===== config.mk =====
export PLATFORM = asap7
export DESIGN_NAME = hex_byte_asm
export DESIGN_NICKNAME = d
export VERILOG_FILES = /design/src/rtl/hex_byte_asm.sv
export SDC_FILE = /design/constraint.sdc
export NUM_CORES = 1
export LEC_CHECK = 0
export BUFFER_PORTS_ARGS = -buffer_cell BUFx2_ASAP7_75t_R
export CAP_MARGIN = 5
export CORE_ASPECT_RATIO = 0.9
export CORE_MARGIN = 1.2
export CORE_UTILIZATION = 64
export CORNER = TC
export DETAILED_ROUTE_END_ITERATION = 16
export PLACE_DENSITY = 0.84
export SLEW_MARGIN = 0
export SYNTH_ARGS = -nofsm -noshare
export SYNTH_HDL_FRONTEND = slang
export SYNTH_SLANG_ARGS = --single-unit
export TNS_END_PERCENT = 100

===== constraint.sdc =====
# times in ps, capacitances in fF
create_clock -name CLK -period 1110 [get_ports CLK]
set_input_delay 55.5 -clock CLK [delete_from_list [all_inputs] [get_ports CLK]]
set_output_delay 55.5 -clock CLK [all_outputs]
set_load 1 [all_outputs]

===== src/rtl/hex_byte_asm.sv =====
// Intel-HEX character-to-byte assembler: pairs hex digits into bytes, tags each
// byte with its record field and checks the record checksum.
module hex_byte_asm #(
    parameter bit ALLOW_LOWER = 1'b1
) (
    input  logic       CLK,
    input  logic       RST,
    input  logic [7:0] CH_IN,
    input  logic       CH_VALID,
    output logic       CH_READY,
    output logic [7:0] BYTE_OUT,
    output logic       BYTE_VALID,
    input  logic       BYTE_READY,
    output logic [2:0] BYTE_KIND,
    output logic [7:0] BYTE_IDX,
    output logic       REC_END,
    output logic       CHK_ERR,
    output logic       FMT_ERR
);

    typedef enum logic [1:0] {S_IDLE, S_HI, S_LO} state_t;
    typedef enum logic [2:0] {
        K_LEN     = 3'd0,
        K_ADDR_HI = 3'd1,
        K_ADDR_LO = 3'd2,
        K_TYPE    = 3'd3,
        K_DATA    = 3'd4,
        K_CHK     = 3'd5
    } kind_t;

    state_t     state, state_d;
    kind_t      field;
    logic [3:0] hi_nib;
    logic [3:0] nib;
    logic       is_hex, is_colon, is_ws;
    logic [7:0] sum, len, data_cnt;
    logic [7:0] new_byte, sum_next;
    logic       accept;
    logic       do_hi, do_load, do_restart, do_fmt;

    assign CH_READY = !(BYTE_VALID && !BYTE_READY);
    assign accept   = CH_VALID && CH_READY;
    assign new_byte = {hi_nib, nib};
    assign sum_next = sum + new_byte;

    // NOTE: every output of a combinational block gets a default first, so no path leaves it unassigned and a latch is never inferred.
    always_comb begin
        is_hex   = 1'b0;
        nib      = 4'd0;
        is_colon = (CH_IN == 8'h3A);
        is_ws    = (CH_IN == 8'h0D) || (CH_IN == 8'h0A) || (CH_IN == 8'h20);
        if (CH_IN >= 8'h30 && CH_IN <= 8'h39) begin
            is_hex = 1'b1;
            nib    = CH_IN[3:0];
        end else if (CH_IN >= 8'h41 && CH_IN <= 8'h46) begin
            is_hex = 1'b1;
            nib    = CH_IN[3:0] + 4'd9;
        end else if (ALLOW_LOWER && CH_IN >= 8'h61 && CH_IN <= 8'h66) begin
            is_hex = 1'b1;
            nib    = CH_IN[3:0] + 4'd9;
        end
    end

    always_comb begin
        state_d    = state;
        do_hi      = 1'b0;
        do_load    = 1'b0;
        do_restart = 1'b0;
        do_fmt     = 1'b0;
        if (accept) begin
            unique case (state)
                S_IDLE: begin
                    if (is_colon) begin
                        do_restart = 1'b1;
                        state_d    = S_HI;
                    end else if (!is_ws) begin
                        do_fmt = 1'b1;
                    end
                end
                S_HI, S_LO: begin
                    if (is_hex) begin
                        if (state == S_HI) begin
                            do_hi   = 1'b1;
                            state_d = S_LO;
                        end else begin
                            do_load = 1'b1;
                            state_d = (field == K_CHK) ? S_IDLE : S_HI;
                        end
                    end else if (is_colon) begin
                        // A stray ':' inside a record is treated as the start of a fresh one.
                        do_fmt     = 1'b1;
                        do_restart = 1'b1;
                        state_d    = S_HI;
                    end else begin
                        do_fmt  = 1'b1;
                        state_d = S_IDLE;
                    end
                end
                default: state_d = S_IDLE;
            endcase
        end
    end

    // NOTE: sequential state uses non-blocking assignments so every register samples pre-edge values, independent of statement order.
    always_ff @(posedge CLK) begin
        if (RST) state <= S_IDLE;
        else     state <= state_d;
    end

    always_ff @(posedge CLK) begin
        if (RST) begin
            BYTE_OUT   <= 8'd0;
            BYTE_VALID <= 1'b0;
            BYTE_KIND  <= 3'd0;
            BYTE_IDX   <= 8'd0;
            REC_END    <= 1'b0;
            CHK_ERR    <= 1'b0;
            FMT_ERR    <= 1'b0;
            field      <= K_LEN;
            hi_nib     <= 4'd0;
            sum        <= 8'd0;
            len        <= 8'd0;
            data_cnt   <= 8'd0;
        end else begin
            REC_END <= 1'b0;
            CHK_ERR <= 1'b0;
            FMT_ERR <= do_fmt;
            if (BYTE_VALID && BYTE_READY) BYTE_VALID <= 1'b0;
            if (do_hi) hi_nib <= nib;
            if (do_restart) begin
                field    <= K_LEN;
                sum      <= 8'd0;
                data_cnt <= 8'd0;
            end
            if (do_load) begin
                BYTE_VALID <= 1'b1;
                BYTE_OUT   <= new_byte;
                BYTE_KIND  <= field;
                BYTE_IDX   <= (field == K_DATA) ? data_cnt : 8'd0;
                sum        <= sum_next;
                unique case (field)
                    K_LEN: begin
                        len   <= new_byte;
                        field <= K_ADDR_HI;
                    end
                    K_ADDR_HI: field <= K_ADDR_LO;
                    K_ADDR_LO: field <= K_TYPE;
                    K_TYPE: begin
                        data_cnt <= 8'd0;
                        field    <= (len == 8'd0) ? K_CHK : K_DATA;
                    end
                    K_DATA: begin
                        data_cnt <= data_cnt + 8'd1;
                        if (data_cnt == len - 8'd1) field <= K_CHK;
                    end
                    K_CHK: begin
                        REC_END <= 1'b1;
                        CHK_ERR <= (sum_next != 8'd0);
                        field   <= K_LEN;
                    end
                    default: field <= K_LEN;
                endcase
            end
        end
    end

endmodule


===== asap7_excerpts/config.mk =====
# Excerpt of asap7/config.mk
# A value set with ?= is a default, which the design's own settings replace.
export DONT_USE_CELLS          = *x1p*_ASAP7* *xp*_ASAP7*
export DONT_USE_CELLS          += SDF* ICG*
export PLACE_DENSITY ?= 0.60
export MIN_ROUTING_LAYER       ?= M2
export MIN_CLK_ROUTING_LAYER   ?= M4
export MAX_ROUTING_LAYER       ?= M7

===== asap7_excerpts/tech.lef =====
# Excerpt of asap7/lef/asap7_tech_1x_201209.lef
LAYER M1
  TYPE ROUTING ;
  DIRECTION VERTICAL ;
  PITCH 0.036 ;
  WIDTH 0.018 ;
END M1
LAYER M2
  TYPE ROUTING ;
  DIRECTION HORIZONTAL ;
  WIDTH 0.018 ;
  PITCH 0.045 0.036 ;
END M2
LAYER M3
  TYPE ROUTING ;
  DIRECTION VERTICAL ;
  PITCH 0.036 ;
  WIDTH 0.018 ;
END M3
LAYER M4
  TYPE ROUTING ;
  DIRECTION HORIZONTAL ;
  PITCH 0.048 ;
  WIDTH 0.024 ;
END M4
LAYER M5
  TYPE ROUTING ;
  DIRECTION VERTICAL ;
  PITCH 0.048 ;
  WIDTH 0.024 ;
END M5
LAYER M6
  TYPE ROUTING ;
  DIRECTION HORIZONTAL ;
  PITCH 0.064 ;
  WIDTH 0.032 ;
END M6
LAYER M7
  TYPE ROUTING ;
  DIRECTION VERTICAL ;
  PITCH 0.064 ;
  WIDTH 0.032 ;
  TYPE ROUTING ;
  DIRECTION VERTICAL ;
END M7
# Excerpt of asap7/lef/asap7sc7p5t_28_R_1x_220121a.lef
SITE asap7sc7p5t
  CLASS CORE ;
  SIZE 0.054 BY 0.270 ;
END asap7sc7p5t

===== asap7_excerpts/setRC.tcl =====
# Excerpt of asap7/setRC.tcl
# kohm/um and fF/um, for estimates until the routed wires are extracted.
set_layer_rc -layer M2 -resistance 4.62311E-02 -capacitance 1.84542E-01
set_layer_rc -layer M3 -resistance 3.63251E-02 -capacitance 1.53955E-01
set_layer_rc -layer M4 -resistance 2.03083E-02 -capacitance 1.89434E-01
set_layer_rc -layer M5 -resistance 1.93005E-02 -capacitance 1.71593E-01
set_layer_rc -layer M6 -resistance 1.18619E-02 -capacitance 1.76146E-01
set_layer_rc -layer M7 -resistance 1.25311E-02 -capacitance 1.47030E-01
set_wire_rc -signal -resistance 3.23151E-02 -capacitance 1.73323E-01
set_wire_rc -clock -resistance 5.13971E-02 -capacitance 1.44549E-01

===== asap7_excerpts/cells.lib =====
/* An excerpt, not the whole library; the values are those that the flow read. It holds, for a
   selection of cell families, the type with the most instances after synthesis of run 1. It also
   covers part of the worst setup path after synthesis of run 1. Some of that path's arcs have their
   delay table, with only the index points near the path's slews and loads. Of an arc's conditions,
   only those that set its delay on the path are kept. The other tables are samples, cut to their
   first index points. Units and nominal conditions, the same in each file, are given once. Other
   cells, attributes and tables are omitted. */
/* asap7/lib/NLDM/asap7sc7p5t_AO_RVT_TT_nldm_211120.lib.gz */
library (asap7sc7p5t_AO_RVT_TT_nldm_211120) {
  delay_model : table_lookup;
  capacitive_load_unit (1,ff);
  leakage_power_unit : "1pW";
  time_unit : "1ps";
  voltage_unit : "1V";
  input_threshold_pct_fall : 50;
  input_threshold_pct_rise : 50;
  nom_temperature : 25;
  nom_voltage : 0.7;
  output_threshold_pct_fall : 50;
  output_threshold_pct_rise : 50;
  slew_lower_threshold_pct_fall : 10;
  slew_lower_threshold_pct_rise : 10;
  slew_upper_threshold_pct_fall : 90;
  slew_upper_threshold_pct_rise : 90;
  operating_conditions (PVT_0P7V_25C) {
    process : 1;
    temperature : 25;
    voltage : 0.7;
  }
  lu_table_template (delay_template_7x7_x1) {
    variable_1 : input_net_transition;
    variable_2 : total_output_net_capacitance;
  }
  cell (AO211x2_ASAP7_75t_R) {
    area : 0.23328;
    pin (Y) {
      direction : output;
      function : "(A1 * A2) + (B) + (C)";
      timing () {
        related_pin : "B";
        timing_sense : positive_unate;
        timing_type : combinational;
        when : "(A1 * !A2 * !C)";
        cell_fall (delay_template_7x7_x1) {
          index_1 ("10, 20");
          index_2 ("1.44, 2.88");
          values ( \
            "24.9436, 28.4097", \
            "27.4409, 30.8965" \
          );
        }
      }
    }
    pin (A1) {
      direction : input;
      capacitance : 0.904652;
    }
    pin (A2) {
      direction : input;
      capacitance : 0.85239;
    }
    pin (B) {
      direction : input;
      capacitance : 0.820134;
    }
    pin (C) {
      direction : input;
      capacitance : 0.859869;
    }
  }
}
/* asap7/lib/NLDM/asap7sc7p5t_INVBUF_RVT_TT_nldm_220122.lib.gz */
library (asap7sc7p5t_INVBUF_RVT_TT_nldm_211120) {
  lu_table_template (delay_template_7x7_x1) {
    variable_1 : input_net_transition;
    variable_2 : total_output_net_capacitance;
  }
  cell (BUFx2_ASAP7_75t_R) {
    area : 0.0729;
    pin (Y) {
      direction : output;
      function : "A";
      timing () {
        related_pin : "A";
        timing_sense : positive_unate;
        timing_type : combinational;
        cell_fall (delay_template_7x7_x1) {
          index_1 ("5, 10");
          index_2 ("5.76, 11.52");
          values ( \
            "26.7805, 36.4587", \
            "28.4881, 38.1668" \
          );
        }
      }
    }
    pin (A) {
      direction : input;
      capacitance : 0.534279;
    }
  }
  cell (INVx1_ASAP7_75t_R) {
    area : 0.04374;
    leakage_power () {
      value : 51.1588;
    }
    pin (Y) {
      direction : output;
      function : "!A";
      timing () {
        related_pin : "A";
        timing_sense : negative_unate;
        timing_type : combinational;
        cell_fall (delay_template_7x7_x1) {
          index_1 ("20, 40, 80");
          index_2 ("0.72, 1.44");
          values ( \
            "10.1061, 13.3743", \
            "13.269, 17.8226", \
            "17.3575, 23.7179" \
          );
        }
      }
    }
    pin (A) {
      direction : input;
      capacitance : 0.619928;
    }
  }
}
/* asap7/lib/NLDM/asap7sc7p5t_OA_RVT_TT_nldm_211120.lib.gz */
library (asap7sc7p5t_OA_RVT_TT_nldm_211120) {
  lu_table_template (delay_template_7x7_x1) {
    variable_1 : input_net_transition;
    variable_2 : total_output_net_capacitance;
  }
  power_lut_template (power_template_7x7_x1) {
    variable_1 : input_transition_time;
    variable_2 : total_output_net_capacitance;
  }
  cell (OA211x2_ASAP7_75t_R) {
    area : 0.11664;
    leakage_power () {
      value : 158.446;
    }
    pin (Y) {
      direction : output;
      function : "(A1 * B * C) + (A2 * B * C)";
      timing () {
        related_pin : "B";
        timing_sense : positive_unate;
        timing_type : combinational;
        when : "(A1 * A2 * C)";
        cell_fall (delay_template_7x7_x1) {
          index_1 ("5, 10, 20");
          index_2 ("1.44, 2.88, 5.76");
          values ( \
            "35.09, 39.0991, 45.5272", \
            "36.8354, 40.8781, 47.2683", \
            "40.1358, 44.159, 50.5925" \
          );
        }
      }
      internal_power () {
        related_pin : "C";
        when : "(!A1 * A2 * B)";
        rise_power (power_template_7x7_x1) {
          index_1 ("5, 10");
          index_2 ("1.44, 2.88");
          values ( \
            "0.182451, 0.188444", \
            "0.18054, 0.186668" \
          );
        }
      }
    }
    pin (A1) {
      direction : input;
      capacitance : 0.488092;
    }
    pin (A2) {
      direction : input;
      capacitance : 0.516908;
    }
    pin (B) {
      direction : input;
      capacitance : 0.393812;
    }
    pin (C) {
      direction : input;
      capacitance : 0.404454;
    }
  }
}
/* asap7/lib/NLDM/asap7sc7p5t_SEQ_RVT_TT_nldm_220123.lib */
library (asap7sc7p5t_SEQ_RVT_TT_nldm_220123) {
  power_lut_template (passive_power_template_7x1) {
    variable_1 : input_transition_time;
  }
  cell (DFFHQNx1_ASAP7_75t_R) {
    area : 0.2916;
    leakage_power () {
      value : 229.737;
    }
    pin (QN) {
      direction : output;
      function : "IQN";
    }
    pin (CLK) {
      direction : input;
      capacitance : 0.474736;
      internal_power () {
        when : "(!D * !QN)";
        fall_power (passive_power_template_7x1) {
          index_1 ("5, 10, 20");
          values ( \
            "0.573837, 0.570405, 0.564506" \
          );
        }
      }
    }
    pin (D) {
      direction : input;
      capacitance : 0.558822;
    }
    ff (IQN,IQNN) {
      clocked_on : "CLK";
      next_state : "!D";
    }
  }
}
/* asap7/lib/NLDM/asap7sc7p5t_SIMPLE_RVT_TT_nldm_211120.lib.gz */
library (asap7sc7p5t_SIMPLE_RVT_TT_nldm_211120) {
  lu_table_template (delay_template_7x7_x1) {
    variable_1 : input_net_transition;
    variable_2 : total_output_net_capacitance;
  }
  cell (AND2x2_ASAP7_75t_R) {
    area : 0.08748;
    pin (Y) {
      direction : output;
      function : "(A * B)";
      timing () {
        related_pin : "B";
        timing_sense : positive_unate;
        timing_type : combinational;
        cell_rise (delay_template_7x7_x1) {
          index_1 ("20, 40");
          index_2 ("1.44, 2.88, 5.76");
          values ( \
            "24.0901, 27.6689, 33.958", \
            "29.1856, 32.8519, 39.2134" \
          );
        }
      }
    }
    pin (A) {
      direction : input;
      capacitance : 0.483326;
    }
    pin (B) {
      direction : input;
      capacitance : 0.526322;
    }
  }
  cell (MAJx2_ASAP7_75t_R) {
    area : 0.13122;
    pin (Y) {
      direction : output;
      function : "(A * B) + (A * C) + (B * C)";
      timing () {
        related_pin : "B";
        timing_sense : positive_unate;
        timing_type : combinational;
        when : "(A * !C)";
        cell_fall (delay_template_7x7_x1) {
          index_1 ("40, 80");
          index_2 ("1.44, 2.88, 5.76");
          values ( \
            "39.22, 42.7396, 48.5656", \
            "49.059, 52.7693, 58.7839" \
          );
        }
      }
    }
    pin (A) {
      direction : input;
      capacitance : 0.597618;
    }
    pin (B) {
      direction : input;
      capacitance : 1.12771;
    }
    pin (C) {
      direction : input;
      capacitance : 0.95901;
    }
  }
  cell (NAND2x1_ASAP7_75t_R) {
    area : 0.08748;
    leakage_power () {
      value : 91.2355;
    }
    pin (Y) {
      direction : output;
      function : "(!A) + (!B)";
    }
    pin (A) {
      direction : input;
      capacitance : 0.990183;
    }
    pin (B) {
      direction : input;
      capacitance : 0.990331;
    }
  }
  cell (OR4x1_ASAP7_75t_R) {
    area : 0.10206;
    pin (Y) {
      direction : output;
      function : "(A) + (B) + (C) + (D)";
      timing () {
        related_pin : "A";
        timing_sense : positive_unate;
        timing_type : combinational;
        cell_fall (delay_template_7x7_x1) {
          index_1 ("5, 10, 20");
          index_2 ("0.72, 1.44");
          values ( \
            "31.7586, 35.8419", \
            "32.5444, 36.6141", \
            "34.8746, 38.9533" \
          );
        }
      }
    }
    pin (A) {
      direction : input;
      capacitance : 0.596175;
    }
    pin (B) {
      direction : input;
      capacitance : 0.551855;
    }
    pin (C) {
      direction : input;
      capacitance : 0.547777;
    }
    pin (D) {
      direction : input;
      capacitance : 0.567232;
    }
  }
}

==> After elaboration in Yosys (flattened, before gate mapping) <==
Index checks and enable logic that the tools add are counted.
{ "word_totals": {"ff_bits": 56, "inputBits": 12, "output_inout_bits": 24, "elab_cells": 103} }
{ "classes": {"n_addsub": 4, "magnitude_cmp": 6, "eq_ne": 13, "n_mux": 42, "bitwise_logic": 3, "reduce_logical": 22} }
{ "op_table": {"columns": ["cell", "n"], "rows": [
  ["8-bit 2-to-1 mux", 5],
  ["1-bit 2-to-1 mux", 23],
  ["8-bit by 4-bit equality test with 1-bit output (second input constant)", 2],
  ["8-bit by 6-bit equality test with 1-bit output (second input constant)", 2],
  ["8-bit by 7-bit greater-or-equal comparator with 1-bit output (second input constant)", 2],
  ["8-bit by 7-bit <= comparator with 1-bit output (second input constant)", 2],
  ["8-bit one-hot mux with 2 select lines", 1],
  ["3-bit one-hot mux with 5 select lines", 1],
  ["4-bit 2-to-1 mux", 3],
  ["3-bit 2-to-1 mux", 3],
  ["8-bit by 1-bit adder with 8-bit output (second input constant)", 1],
  ["8-bit adder", 1],
  ["8-bit equality test", 1],
  ["8-bit by 6-bit greater-or-equal comparator with 1-bit output (second input constant)", 1],
  ["8-bit by 6-bit <= comparator with 1-bit output (second input constant)", 1],
  ["8-bit zero test", 1],
  ["8-bit nonzero test", 1],
  ["8-bit by 1-bit subtractor with 8-bit output (second input constant)", 1],
  ["3-bit by 2-bit equality test with 1-bit output (second input constant)", 2],
  ["3-bit equality test (second input constant)", 2],
  ["1-bit logical AND", 6],
  ["2-bit 2-to-1 mux", 3],
  ["2-bit OR reduction", 3],
  ["4-bit adder (second input constant)", 1],
  ["14 further kinds", 21]
]} }

==> Logic depth before layout (Yosys ltp) <==
Gate-level depths: netlist of run 1.
{ "depth": {"depth_word": 12, "ltp_mapped": 16, "mapped_depth_nobuf": 14} }

==> Worst setup path before layout of run 1 <==
Ideal clock, no wire load.
{ "synth_path": {"kind": "input to register", "from": "input port CH_IN[2]", "to": "register CHK_ERR", "setup_ps": 6.8, "t_arrival_ps": 543.4, "required_time_ps": 1103.2, "slack_ps": 559.9, "cell_stages": 16, "path_buffers": 2, "path_cell_list": "BUFx2 OAI21x1 AND5x1 AO22x1 BUFx2 AND2x2 FAx1 MAJx2 MAJx2 FAx1 FAx1 INVx1 OR4x1 OR4x1 AO211x2 OA211x2"} }
{ "synth_via": {"elab_chain_len": 10, "word_cells_on_any_way": 23, "classes_between": "add/sub (2); order compare (6); mux (9); bitwise (1); reduce/logical (5)"} }
{ "synth_rtl": {"columns": ["item", "line", "rtl"], "rows": [
  ["start: declaration", "8", "input logic [7:0] CH_IN,"],
  ["branches (longest 10 deep; another with 8-bit by 7-bit greater-or-equal comparator with 1-bit output)", null, null],
  ["end signal: assignment", "158", "CHK_ERR <= (sum_next != 8'd0);"],
  ["end: declaration", "17", "output logic CHK_ERR,"]
]} }
Parallel ways; which one is timed is not known.
A chain may end at the register's enable or synchronous reset.

==> Worst setup path in the final report of run 1 <==
Ends and elaborated chain as after synthesis.

==> Use of the excerpt's cells after synthesis of run 1 <==
{ "synth_cell_usage": {"columns": ["lib_cell", "n", "area_um2"], "rows": [
  ["INVx1", 60, 2.624],
  ["DFFHQNx1", 56, 16.330],
  ["OA211x2", 24, 2.799],
  ["NAND2x1", 24, 2.100],
  ["BUFx2", 21, 1.531],
  ["AND2x2", 19, 1.662],
  ["OR4x1", 8, 0.816],
  ["MAJx2", 5, 0.656],
  ["AO211x2", 1, 0.233],
  ["other types (32)", 182, 20.820],
  ["total", 400, 49.572]
]} }

==> Cell delays on the worst setup path before layout of run 1 <==
Ideal clock, no wire load.
{ "synth_path_start": {"kind": "input to register", "port_arrival_ps": 55.5} }
{ "synth_path_arcs": {"columns": ["lib_cell", "pins", "edges", "input_slew_ps", "fanout", "load_fF", "arc_delay_ps", "t_out_ps"], "rows": [
  ["BUFx2", "A -> Y", "fall -> fall", 0.0, 10, 7.28, 27.6, 83.1],
  ["OAI21x1", "A2 -> Y", "fall -> rise", 28.6, 1, 0.51, 14.7, 97.9],
  ["AND5x1", "E -> Y", "rise -> rise", 16.7, 2, 0.97, 43.1, 141.0],
  ["AO22x1", "A2 -> Y", "rise -> rise", 18.8, 1, 0.53, 24.9, 165.9],
  ["BUFx2", "A -> Y", "rise -> rise", 11.1, 7, 5.10, 27.3, 193.2],
  ["AND2x2", "B -> Y", "rise -> rise", 26.1, 1, 1.49, 25.8, 219.0],
  ["FAx1", "CI -> CON", "rise -> fall", 12.4, 2, 2.62, 27.7, 246.7],
  ["MAJx2", "B -> Y", "fall -> fall", 45.9, 1, 0.96, 39.5, 286.2],
  ["MAJx2", "C -> Y", "fall -> fall", 11.2, 1, 1.49, 29.2, 315.4],
  ["FAx1", "CI -> CON", "fall -> rise", 12.5, 1, 1.49, 27.1, 342.5],
  ["FAx1", "CI -> SN", "rise -> rise", 50.7, 2, 1.21, 56.0, 398.5],
  ["INVx1", "A -> Y", "rise -> fall", 50.6, 1, 0.59, 13.5, 412.0],
  ["OR4x1", "A -> Y", "fall -> fall", 15.1, 2, 1.02, 35.4, 447.4],
  ["OR4x1", "C -> Y", "fall -> fall", 16.6, 1, 0.82, 38.9, 486.3],
  ["AO211x2", "B -> Y", "fall -> fall", 15.0, 1, 0.39, 23.7, 510.0],
  ["OA211x2", "B -> Y", "fall -> fall", 7.3, 1, 0.56, 33.4, 543.4]
]} }
{ "synth_capture": {"t_arrival_ps": 543.4, "required_time_ps": 1103.2, "slack_ps": 559.9} }

==> results_dict.tcl, run 1 <==
set metrics [dict create \
    finClkSkew_ps 6.434 \
    grt_pass1_vias 3205 \
    syn_avg_cell_area_sq_um 0.1239 \
    cts.sinks 56 \
    dieHeight_um 10.75 \
    vdd_drop_max_v 0.0007218 \
    intPower_mw 0.06913 \
    final.fill_count 432 \
    leakagePower_nw 50.42 \
    clockBufferDepth 2 \
    swShare_pct 24.43 \
    fin_crit_sh_pct 46.63 \
    fp.coreArea_sq_um 74.80 \
    critical_path_required_ps 1171 \
    cts_made_buffers 5 \
    hp-class "input pin to flop" \
    pwr-share-comb_pct 6.6 \
    synth.distinct_cells 41 \
    nets 430 \
    pwr_density_cell_nw_per_um2 1754 \
    num_vias 3513 \
    path_clk_slew_ps 47 \
    drive_gt1_share_pct 32.29 \
    area_delta_synth_final_pct 5.324 \
    fin_crit_ps 517.6 \
    postRouteWirelength_um 897 \
    synthTopCellsByArea "DFFHQNx1, OA211x2, INVx1, NAND2x1, OR3x1" \
    ys_async_sr_fraction_pct 0 \
    synth_fp_nets 416 \
    dr.pass1.iters 3 \
    vias_per_cell 7.396 \
    ys_ff_latch 56 \
    synth_flop_cell "DFFHQNx1" \
    dp_cells 467 \
    synth.top_cell.area_share_pct 32.94 \
    initial_utilization_pct 66.28 \
    holdBufCountCts 0 \
    cts_setup_buffers 0 \
    critPathMaxFanout 13 \
    fin_cells 475 \
    slew_violations 0 \
    grt.overflow.total 0 \
    cp_slowest_cell "FAx1" \
    path_class "input pin to flop" \
    dieArea_sq_um 125.5 \
    postSynthCellCount 400 \
    p_clk_share_pct 28.8 \
    synth_top_area_cell "DFFHQNx1" \
    final_antenna_net_count 0 \
    grt_max_degree 42 \
    drc_errors 0 \
    fp.dieW_um 11.68 \
    critPathLaunchType "input pin" \
    crit_path_end_kind "flop" \
    grt_setup_unrepaired "false" \
    worst_slew_pin_slew_ps 248.0 \
    pwr-share-seq_pct 64.6 \
    yosys_warnings 1 \
    cts.repair.resized 0 \
    r2r_slack_ps 658 \
    worstSkewPairLatency_ps 59 \
    crit_path_cell_trace "BUFx2, OAI21x1, AND5x1, AO22x1, AND2x2, FAx1, MAJx2, MAJx2, FAx1, FAx1, INVx1, OR4x1, OR4x1, AO211x2, OA211x2" \
    fin_setup_tns_ps 0 \
    dr.first_iter.drc_count 115 \
    grtUsageTotal_pct 8.966 \
    synthesis.area_sq_um 49.57 \
    wire_per_inst_um 1.888 \
    netSwitchingPower_mw 0.02237 \
    root_buffer "BUFx2" \
    outcome "finished, final reports clean" \
    finalHoldViolCount 0 \
    port-buffer-count 35 \
    fp-row-count 30 \
    gp_congestion 0.5494 \
    htreeDepth 2 \
    ys_seq_area_share_pct 32.94 \
    diodes 0 \
    slew-limit-headroom_pct 22.51 \
    arrival_ps 578 \
    cts_tree "built" \
    ios 36 \
    grt_pass1_wl_mm 1.498 \
    hpwl_um 650.3 \
    fmaxAchievable_mhz 1932 \
    critPathMaxStageDelay_ps 63 \
    maxCapViolations 0 \
    finalSetupViolations 0 \
    cpMostUsedCell "FAx1" \
]
-- placed cells by master (no fill, tap or decap), types with 5 or more instances in the layout --
cell type,instances
AO22x1,8
OAI21x1,10
OR3x1,23
OAI22x1,6
AND4x1,8
OA211x2,24
AND3x1,11
OR2x2,7
AO21x1,14
INVx1,60
OA21x2,15
AOI211x1,5
MAJx2,5
XNOR2x2,10
AOI21x1,10
AND2x2,19
NAND2x1,24
BUFx2,42
OR4x1,8
NOR2x1,18
DFFHQNx1,56
-- cell families after synthesis --
logic type | Yosys count | synth area share (%)
xor+xnor | 14 | 4.559
fa+ha+maj | 9 | 2.971
simple gates | 128 | 24.09
flops | 56 | 32.94
compound gates | 104 | 25.41
buf+inv | 89 | 10.03
-- path summary, 6_finish.rpt --
check / from / end / cells after the start
min reg2reg: BYTE_KIND[2] / BYTE_KIND[2] / 1
min: BYTE_READY / BYTE_VALID / 3
max reg2reg: sum[0] / CHK_ERR / 12
max: CH_IN[2] / CHK_ERR / 15
-- power by group through the flow --
stage          Clock [mW]  Combinational [mW]  Sequential [mW]
5_1_grt            0.0277             0.00640           0.0592
4_1_cts            0.0264             0.00607           0.0591
6_report           0.0263             0.00608           0.0591
3_3_place_gp            0             0.00598           0.0620
2_1_floorplan           0             0.00508           0.0620
3_5_place_dp            0             0.00607           0.0620
-- cell usage after synthesis (10+ instances only) --
master / n
AND2x2: 19
AND3x1: 11
AO21x1: 14
AOI21x1: 10
BUFx2: 21
DFFHQNx1: 56
INVx1: 60
NAND2x1: 24
NOR2x1: 18
OA211x2: 24
OA21x2: 15
OAI21x1: 10
OR3x1: 23
XNOR2x2: 10
-- per-layer routing --
| layer | vias up | wire length [um] | global-route usage [%] |
|---|---|---|---|
| M7 | - | 0 | 0 |
| M3 | 210 | 419 | 17.06 |
| M4 | 12 | 89 | 2.389 |
| M5 | 0 | 10 | 1.224 |
| M2 | 1904 | 377 | 22.68 |
| M1 | 1387 | - | - |
| M6 | 0 | 0 | 0 |
-- cell type report --
cell class | instances | area, sq um | share of cell area, %
multi-input combinational | 255 | 28.27 | 54.15
sequential | 56 | 16.33 | 31.28
inverter | 61 | 2.683 | 5.138
timing repair buffer | 35 | 2.552 | 4.887
tap | 60 | 1.750 | 3.351
clock buffer | 8 | 0.6269 | 1.201
-- through the flow --
stage	power, mW	hold WS [ps]	setup slack (ps)	utilization (%)	instance area (sq um)
2_1_floorplan	0.06703	56.45	559.9	-	49.57
3_3_place_gp	0.06793	58.47	543.5	68.97	51.58
3_5_place_dp	0.06802	59.64	530.7	68.97	51.58
4_1_cts	0.09162	19.80	598.2	69.81	52.21
5_1_grt	0.09326	19.08	580.7	69.81	52.21
6_report	0.09155	20.50	592.4	69.81	52.21
-- worst max-delay path, delay by kind of cell --
family	cells	cell delay (ps)
buffers and inverters	2	48
adders and majority gates	5	193
AOI/OAI and AO/OA	4	123
and+or+nand+nor	4	155
-- sequential cells by signal, indices dropped and copies added, names as in the netlist, 2 cells and up --
register	flops
len	8
sum	8
state	2
BYTE_OUT	8
BYTE_IDX	8
hi_nib	4
field	3
BYTE_KIND	3
data_cnt	8
(Power assumes the default switching activity.)
==> run 2, diff against run 1 <==
--- a/config.mk
+++ b/config.mk
@@ -9,10 +9,10 @@
 export CAP_MARGIN = 5
 export CORE_ASPECT_RATIO = 0.9
 export CORE_MARGIN = 1.2
-export CORE_UTILIZATION = 64
+export CORE_UTILIZATION = 60
 export CORNER = TC
 export DETAILED_ROUTE_END_ITERATION = 16
-export PLACE_DENSITY = 0.84
+export PLACE_DENSITY = 0.79
 export SLEW_MARGIN = 0
 export SYNTH_ARGS = -nofsm -noshare
 export SYNTH_HDL_FRONTEND = slang
==> constraint.sdc (replaced) <==
# times in ps, capacitances in fF
create_clock -name CLK -period 532 [get_ports CLK]
set_input_delay 26.6 -clock CLK [delete_from_list [all_inputs] [get_ports CLK]]
set_output_delay 26.6 -clock CLK [all_outputs]
set_load 1 [all_outputs]
==> run 2 against run 1 <==
Final cell count is 2.1% higher. Clock skew is 0.30 ps higher. Via count is 1.6% lower. Worst hold slack worse by 14 ps. Flip-flop and latch count stayed put. Setup slack worse by 510 ps. Design area is 1.4% higher. Count of clock-buffer cells in the layout is 1 lower. Sequential power is 110% higher. Clock power is 110% higher. Utilization is 3.3 points lower. Global-route usage is 0.74 points lower. Highest routed layer unchanged.
==> results_dict.tcl, run 2 (synthesized netlist as in run 1, its figures left out) <==
set metrics [dict create \
    grtUsageTotal_pct 8.223 \
    area_delta_synth_final_pct 6.794 \
    dr.first_iter.drc_count 110 \
    dr.pass1.iters 4 \
    worstSkewPairLatency_ps 60 \
    final_common_cell "INVx1" \
    dp_slack_ps 17.25 \
    worstReg2RegEnd "CHK_ERR" \
    vdd_drop_max_v 0.001368 \
    critPathCapture "CHK_ERR" \
    worst_slew_pin_slew_ps 172.4 \
    final_antenna_net_count 0 \
    hpwl_um 676.2 \
    cts.sinks 56 \
    final_area_sq_um 52.94 \
    gp_congestion 0.5591 \
    num_vias 3458 \
    cts_tree "built" \
    path_class "input pin to flop" \
    holdWs_ps 6.102 \
    critPathLaunchType "input pin" \
    pwr_density_cell_nw_per_um2 3618 \
    fin_crit_sh_pct 84.48 \
    setup_ws_ps 82.56 \
    wire_per_inst_um 1.845 \
    cts.repair.resized 0 \
    hp-class "input pin to flop" \
    clockBufferDepth 2 \
    slew-limit-headroom_pct 46.14 \
    fp.dieW_um 11.98 \
    grt_pass1_wl_mm 1.480 \
    finalHoldViolCount 0 \
    fin_crit_ps 449.4 \
    ff2ff_path_depth 12 \
    root_buffer "BUFx2" \
    cts_made_buffers 5 \
    grt_max_degree 29 \
    htreeDepth 2 \
    port-buffer-count 35 \
    nets 438 \
    cp_slowest_cell "FAx1" \
    placed_area_sq_um 52.25 \
    postRouteWirelength_um 895 \
    dieArea_sq_um 132.1 \
    dieHeight_um 11.02 \
    diodes 0 \
    critical_path_required_ps 594 \
    outcome "finished, final reports clean" \
    critPathMaxFanout 6 \
    cpMostUsedCell "FAx1" \
    ios 36 \
    finClkSkew_ps 6.738 \
    path_clk_slew_ps 48 \
    slew_violations 0 \
    leakagePower_nw 51.54 \
    drc_errors 0 \
    fp-row-count 31 \
    grt_setup_unrepaired "false" \
    r2r_slack_ps 85 \
    grt_pass1_vias 3131 \
    initial_utilization_pct 62.32 \
    wl_m3_um 415 \
    critPathMaxStageDelay_ps 60 \
    fin_setup_tns_ps 0 \
    crit_path_end_kind "flop" \
    crit_path_cell_trace "BUFx2, INVx1, AND4x1, AO21x1, AO22x1, FAx1, MAJx2, MAJx2, FAx1, FAx1, INVx1, OR4x1, OR4x1, AO211x2, OA211x2" \
    m2_length_um 382 \
    arrival_ps 512 \
    startpoint "CH_IN[3]" \
    drive_gt1_share_pct 33.57 \
    m4_wirelength_um 87 \
    r2r_start "sum[0]" \
    maxCapViolations 0 \
    post-route-util_pct 66.55 \
    fp.coreArea_sq_um 79.55 \
    vias_per_cell 7.130 \
    most-common-layout-cells "INVx1, DFFHQNx1, BUFx2" \
    grt.overflow.total 0 \
    finalSetupViolations 0 \
    fmaxAchievable_mhz 2225 \
]
-- run 2: changes by cell type in the layout (fill, tap and decap cells not counted) --
cell and delta:
BUFx2 +1, BUFx3 +7, BUFx4f -1, INVx5 +1
-- run 2: power by group --
group | switching [mW] | internal (mW)
Clock | 0.0399 | 0.0146
Combinational | 0.00860 | 0.00494
Sequential | 0.0000461 | 0.123
Total | 0.0486 | 0.143
-- run 2: how the worst min path moves through the flow --
| stage | startpoint | end | slack (ps) | cells past startpoint |
|---|---|---|---|---|
| after floorplan | RST | REC_END | 43 | 2 |
| after global placement | BYTE_KIND[2] | BYTE_KIND[2] | 58 | 1 |
| after detailed placement | BYTE_KIND[2] | BYTE_KIND[2] | 60 | 1 |
| after CTS | BYTE_READY | BYTE_VALID | 7 | 4 |
| after global routing | BYTE_READY | BYTE_VALID | 6 | 4 |
| final | BYTE_READY | BYTE_VALID | 6 | 4 |
-- run 2: repair_timing --
action / 4_1_cts / 5_1_grt
endpoints found under the hold margin: 1 / 0
setup buffers: 0 / 0
hold buffers: 1 / 0
-- run 2: area by class of cell --
type	instances	area [sq um]
Multi-Input combinational cell	255	28.27
Fill cell	439	26.61
Sequential cell	56	16.33
Timing Repair Buffer	43	3.237
Inverter	61	2.683
Tap cell	62	1.808
Clock buffer	7	0.5103
Clock inverter	1	0.1021
-- run 2: layer usage --
layer  vias up  global-route usage, %  share of wire [%]
M7           -                      0                  0
M6           0                      0                  0
M5           0                  1.271                1.0
M4          16                  2.556                9.7
M3         192                  15.39                 46
M2        1848                  20.69                 43
M1        1402                      -                  -
-- run 2: per-stage QoR --
stage | power, mW | instances
after floorplan | 0.1398 | 400
after global placement | 0.1425 | 476
after detailed placement | 0.1427 | 476
after CTS | 0.1915 | 485
after global routing | 0.1955 | 485
final | 0.1915 | 485
-- run 2: worst max-delay path, delay by kind of cell --
family,cells,cell delay [ps]
simple gates,3,116
fa+ha+maj,5,195
compound gates,4,115
buf+inv,3,56
==> run 3, diff against run 2 <==
==> constraint.sdc (replaced) <==
# times in ps, capacitances in fF
create_clock -name CLK -period 447 [get_ports CLK]
set_input_delay 22.35 -clock CLK [delete_from_list [all_inputs] [get_ports CLK]]
set_output_delay 22.35 -clock CLK [all_outputs]
set_load 1 [all_outputs]
==> run 3 against run 2 <==
Setup slack worse by 70 ps. Clock power up 20%. First-iteration DRC count decreased by 26%. Flip-flop and latch count unchanged. Sequential share of layout area fell by 0.86 points. Combinational power grew 34%. Highest routed layer unchanged.
==> results_dict.tcl, run 3 (synthesized netlist as in run 1, its figures left out) <==
set metrics [dict create \
    outcome "finished, final reports clean" \
    dieHeight_um 11.02 \
    cp_slowest_cell "DFFHQNx1" \
    cts_made_buffers 5 \
    critPathLaunchType "flop" \
    root_buffer "BUFx2" \
    critical_path_buf_inv_count 2 \
    grtUsageTotal_pct 8.508 \
    fin_crit_ps 434.0 \
    critPathMaxFanout 3 \
    initial_utilization_pct 62.32 \
    netSwitchingPower_mw 0.05901 \
    htreeDepth 2 \
    nets 455 \
    postRouteWirelength_um 924 \
    maxCapViolations 0 \
    cpMostUsedCell "FAx1" \
    vias_per_cell 7.120 \
    crit_path_end_kind "flop" \
    post-route-util_pct 68.46 \
    fmaxAchievable_mhz 2304 \
    dp_cells 490 \
    grtUsagem3_pct 17.67 \
    wire_per_inst_um 1.844 \
    path_clk_slew_ps 54 \
    area_delta_synth_final_pct 9.853 \
    critPathMaxStageDelay_ps 68 \
    fp.coreArea_sq_um 79.55 \
    diodes 0 \
    dieArea_sq_um 132.1 \
    gp_congestion 0.5492 \
    leakagePower_nw 54.27 \
    grt_pass1_vias 3331 \
    cpLargestDelayFamily "adder cells" \
    fp-row-count 31 \
    critical_path_required_ps 517 \
    drive_gt1_share_pct 36.22 \
    gr-max-usage-layer "M2" \
    dr.pass1.iters 4 \
    grtUsagem4_pct 2.585 \
    r2r_slack_ps 13 \
    swShare_pct 25.60 \
    p_clk_share_pct 28.4 \
    ios 36 \
    fin_cells 501 \
    clockBufferDepth 2 \
    arrival_ps 504 \
    cts.sinks 56 \
    hp-class "input pin to flop" \
    crit_path_cell_trace "INVx2, AND2x4, FAx1, MAJx2, MAJx2, FAx1, FAx1, INVx1, OR4x1, OR4x1, AO211x2, OA211x2" \
    finClkSkew_ps 7.085 \
    dr.first_iter.drc_count 81 \
    fin_crit_sh_pct 97.09 \
    hpwl_um 702.4 \
    worst_slew_pin_slew_ps 132.5 \
    path_class "flop to flop" \
    pwr_density_cell_nw_per_um2 4233 \
    grt_pass1_wl_mm 1.523 \
    final_antenna_net_count 0 \
    vdd_drop_max_v 0.002041 \
    cts_tree "built" \
    num_vias 3567 \
    fp.dieW_um 11.98 \
    finalHoldViolCount 0 \
    power_mw 0.2305 \
    pwr-share-seq_pct 63.7 \
    slew-limit-headroom_pct 58.59 \
    slew_violations 0 \
    intPower_mw 0.1715 \
    pwr-share-comb_pct 7.9 \
    grt_max_degree 28 \
    use_m2_pct 19.48 \
    most-common-layout-cells "INVx1, DFFHQNx1, BUFx2" \
    port-buffer-count 35 \
    final_common_cell "INVx1" \
    finalSetupViolations 0 \
    drc_errors 0 \
    grt.overflow.total 0 \
    worstSkewPairLatency_ps 62 \
]
-- run 3: changes by cell type in the layout (fill, tap and decap cells not counted) --
cell    before  now
BUFx3        7   23
INVx2        1    2
AND2x4       0    1
BUFx2       43   42
INVx1       60   59
BUFx4f       0    1
AND2x2      19   18
-- run 3: metal layers --
metal | up-vias | wire length, um
M6 | 0 | 0
M4 | 17 | 107
M7 | - | 0
M3 | 213 | 459
M1 | 1435 | -
M2 | 1902 | 345
M5 | 0 | 12
-- run 3: power by group through the flow --
stage	clock, mW	sequential [mW]	combinational [mW]
finish	0.0654	0.147	0.0182
global route	0.0691	0.147	0.0192
CTS	0.0654	0.147	0.0182
detailed placement	0	0.154	0.0179
global placement	0	0.154	0.0177
floorplan	0	0.154	0.0136
-- run 3: cell type report --
cell class	count	area (sq um)
fillers	446	25.09
well taps	62	1.808
clock buffers	6	0.4811
inverters	61	2.697
multi-input cells	255	28.33
repair buffers	60	4.709
clock inverters	1	0.1021
flip-flops and latches	56	16.33
-- run 3: what timing repair did --
item | in CTS | in global routing
hold endpoints to repair | 1 | 0
setup buffers | 0 | 2
resized for setup | 0 | 1
setup endpoints to repair | 0 | 1
hold buffers | 2 | 0
-- run 3: path summary, 6_finish.rpt --
path | startpoint | to | depth (start not counted)
setup / recovery | sum[0] | CHK_ERR | 12
hold / removal | RST | sum[4] | 2
setup reg to reg | sum[0] | CHK_ERR | 12
hold reg to reg | BYTE_KIND[2] | BYTE_KIND[2] | 1
-- run 3: per-stage QoR --
step	setup TNS [ps]	setup slack [ps]	instance area, sq um	hold WS, ps
after floorplan	-40.22	-40.22	50.04	39.18
after global placement	-38.93	-38.93	53.54	57.44
after global routing	-0.5916	-0.5916	54.46	7.448
after detailed placement	-48.99	-48.99	53.54	58.13
after CTS	0	7.300	54.27	8.275
final	0	13.02	54.46	6.184
-- run 3: worst register-to-register path, stage delays in order, from the launching register on --
cell	delay, ps
DFFHQNx1	68
INVx2	19
AND2x4	22
FAx1	22
MAJx2	35
MAJx2	28
FAx1	33
FAx1	63
INVx1	14
OR4x1	43
OR4x1	40
AO211x2	24
OA211x2	34
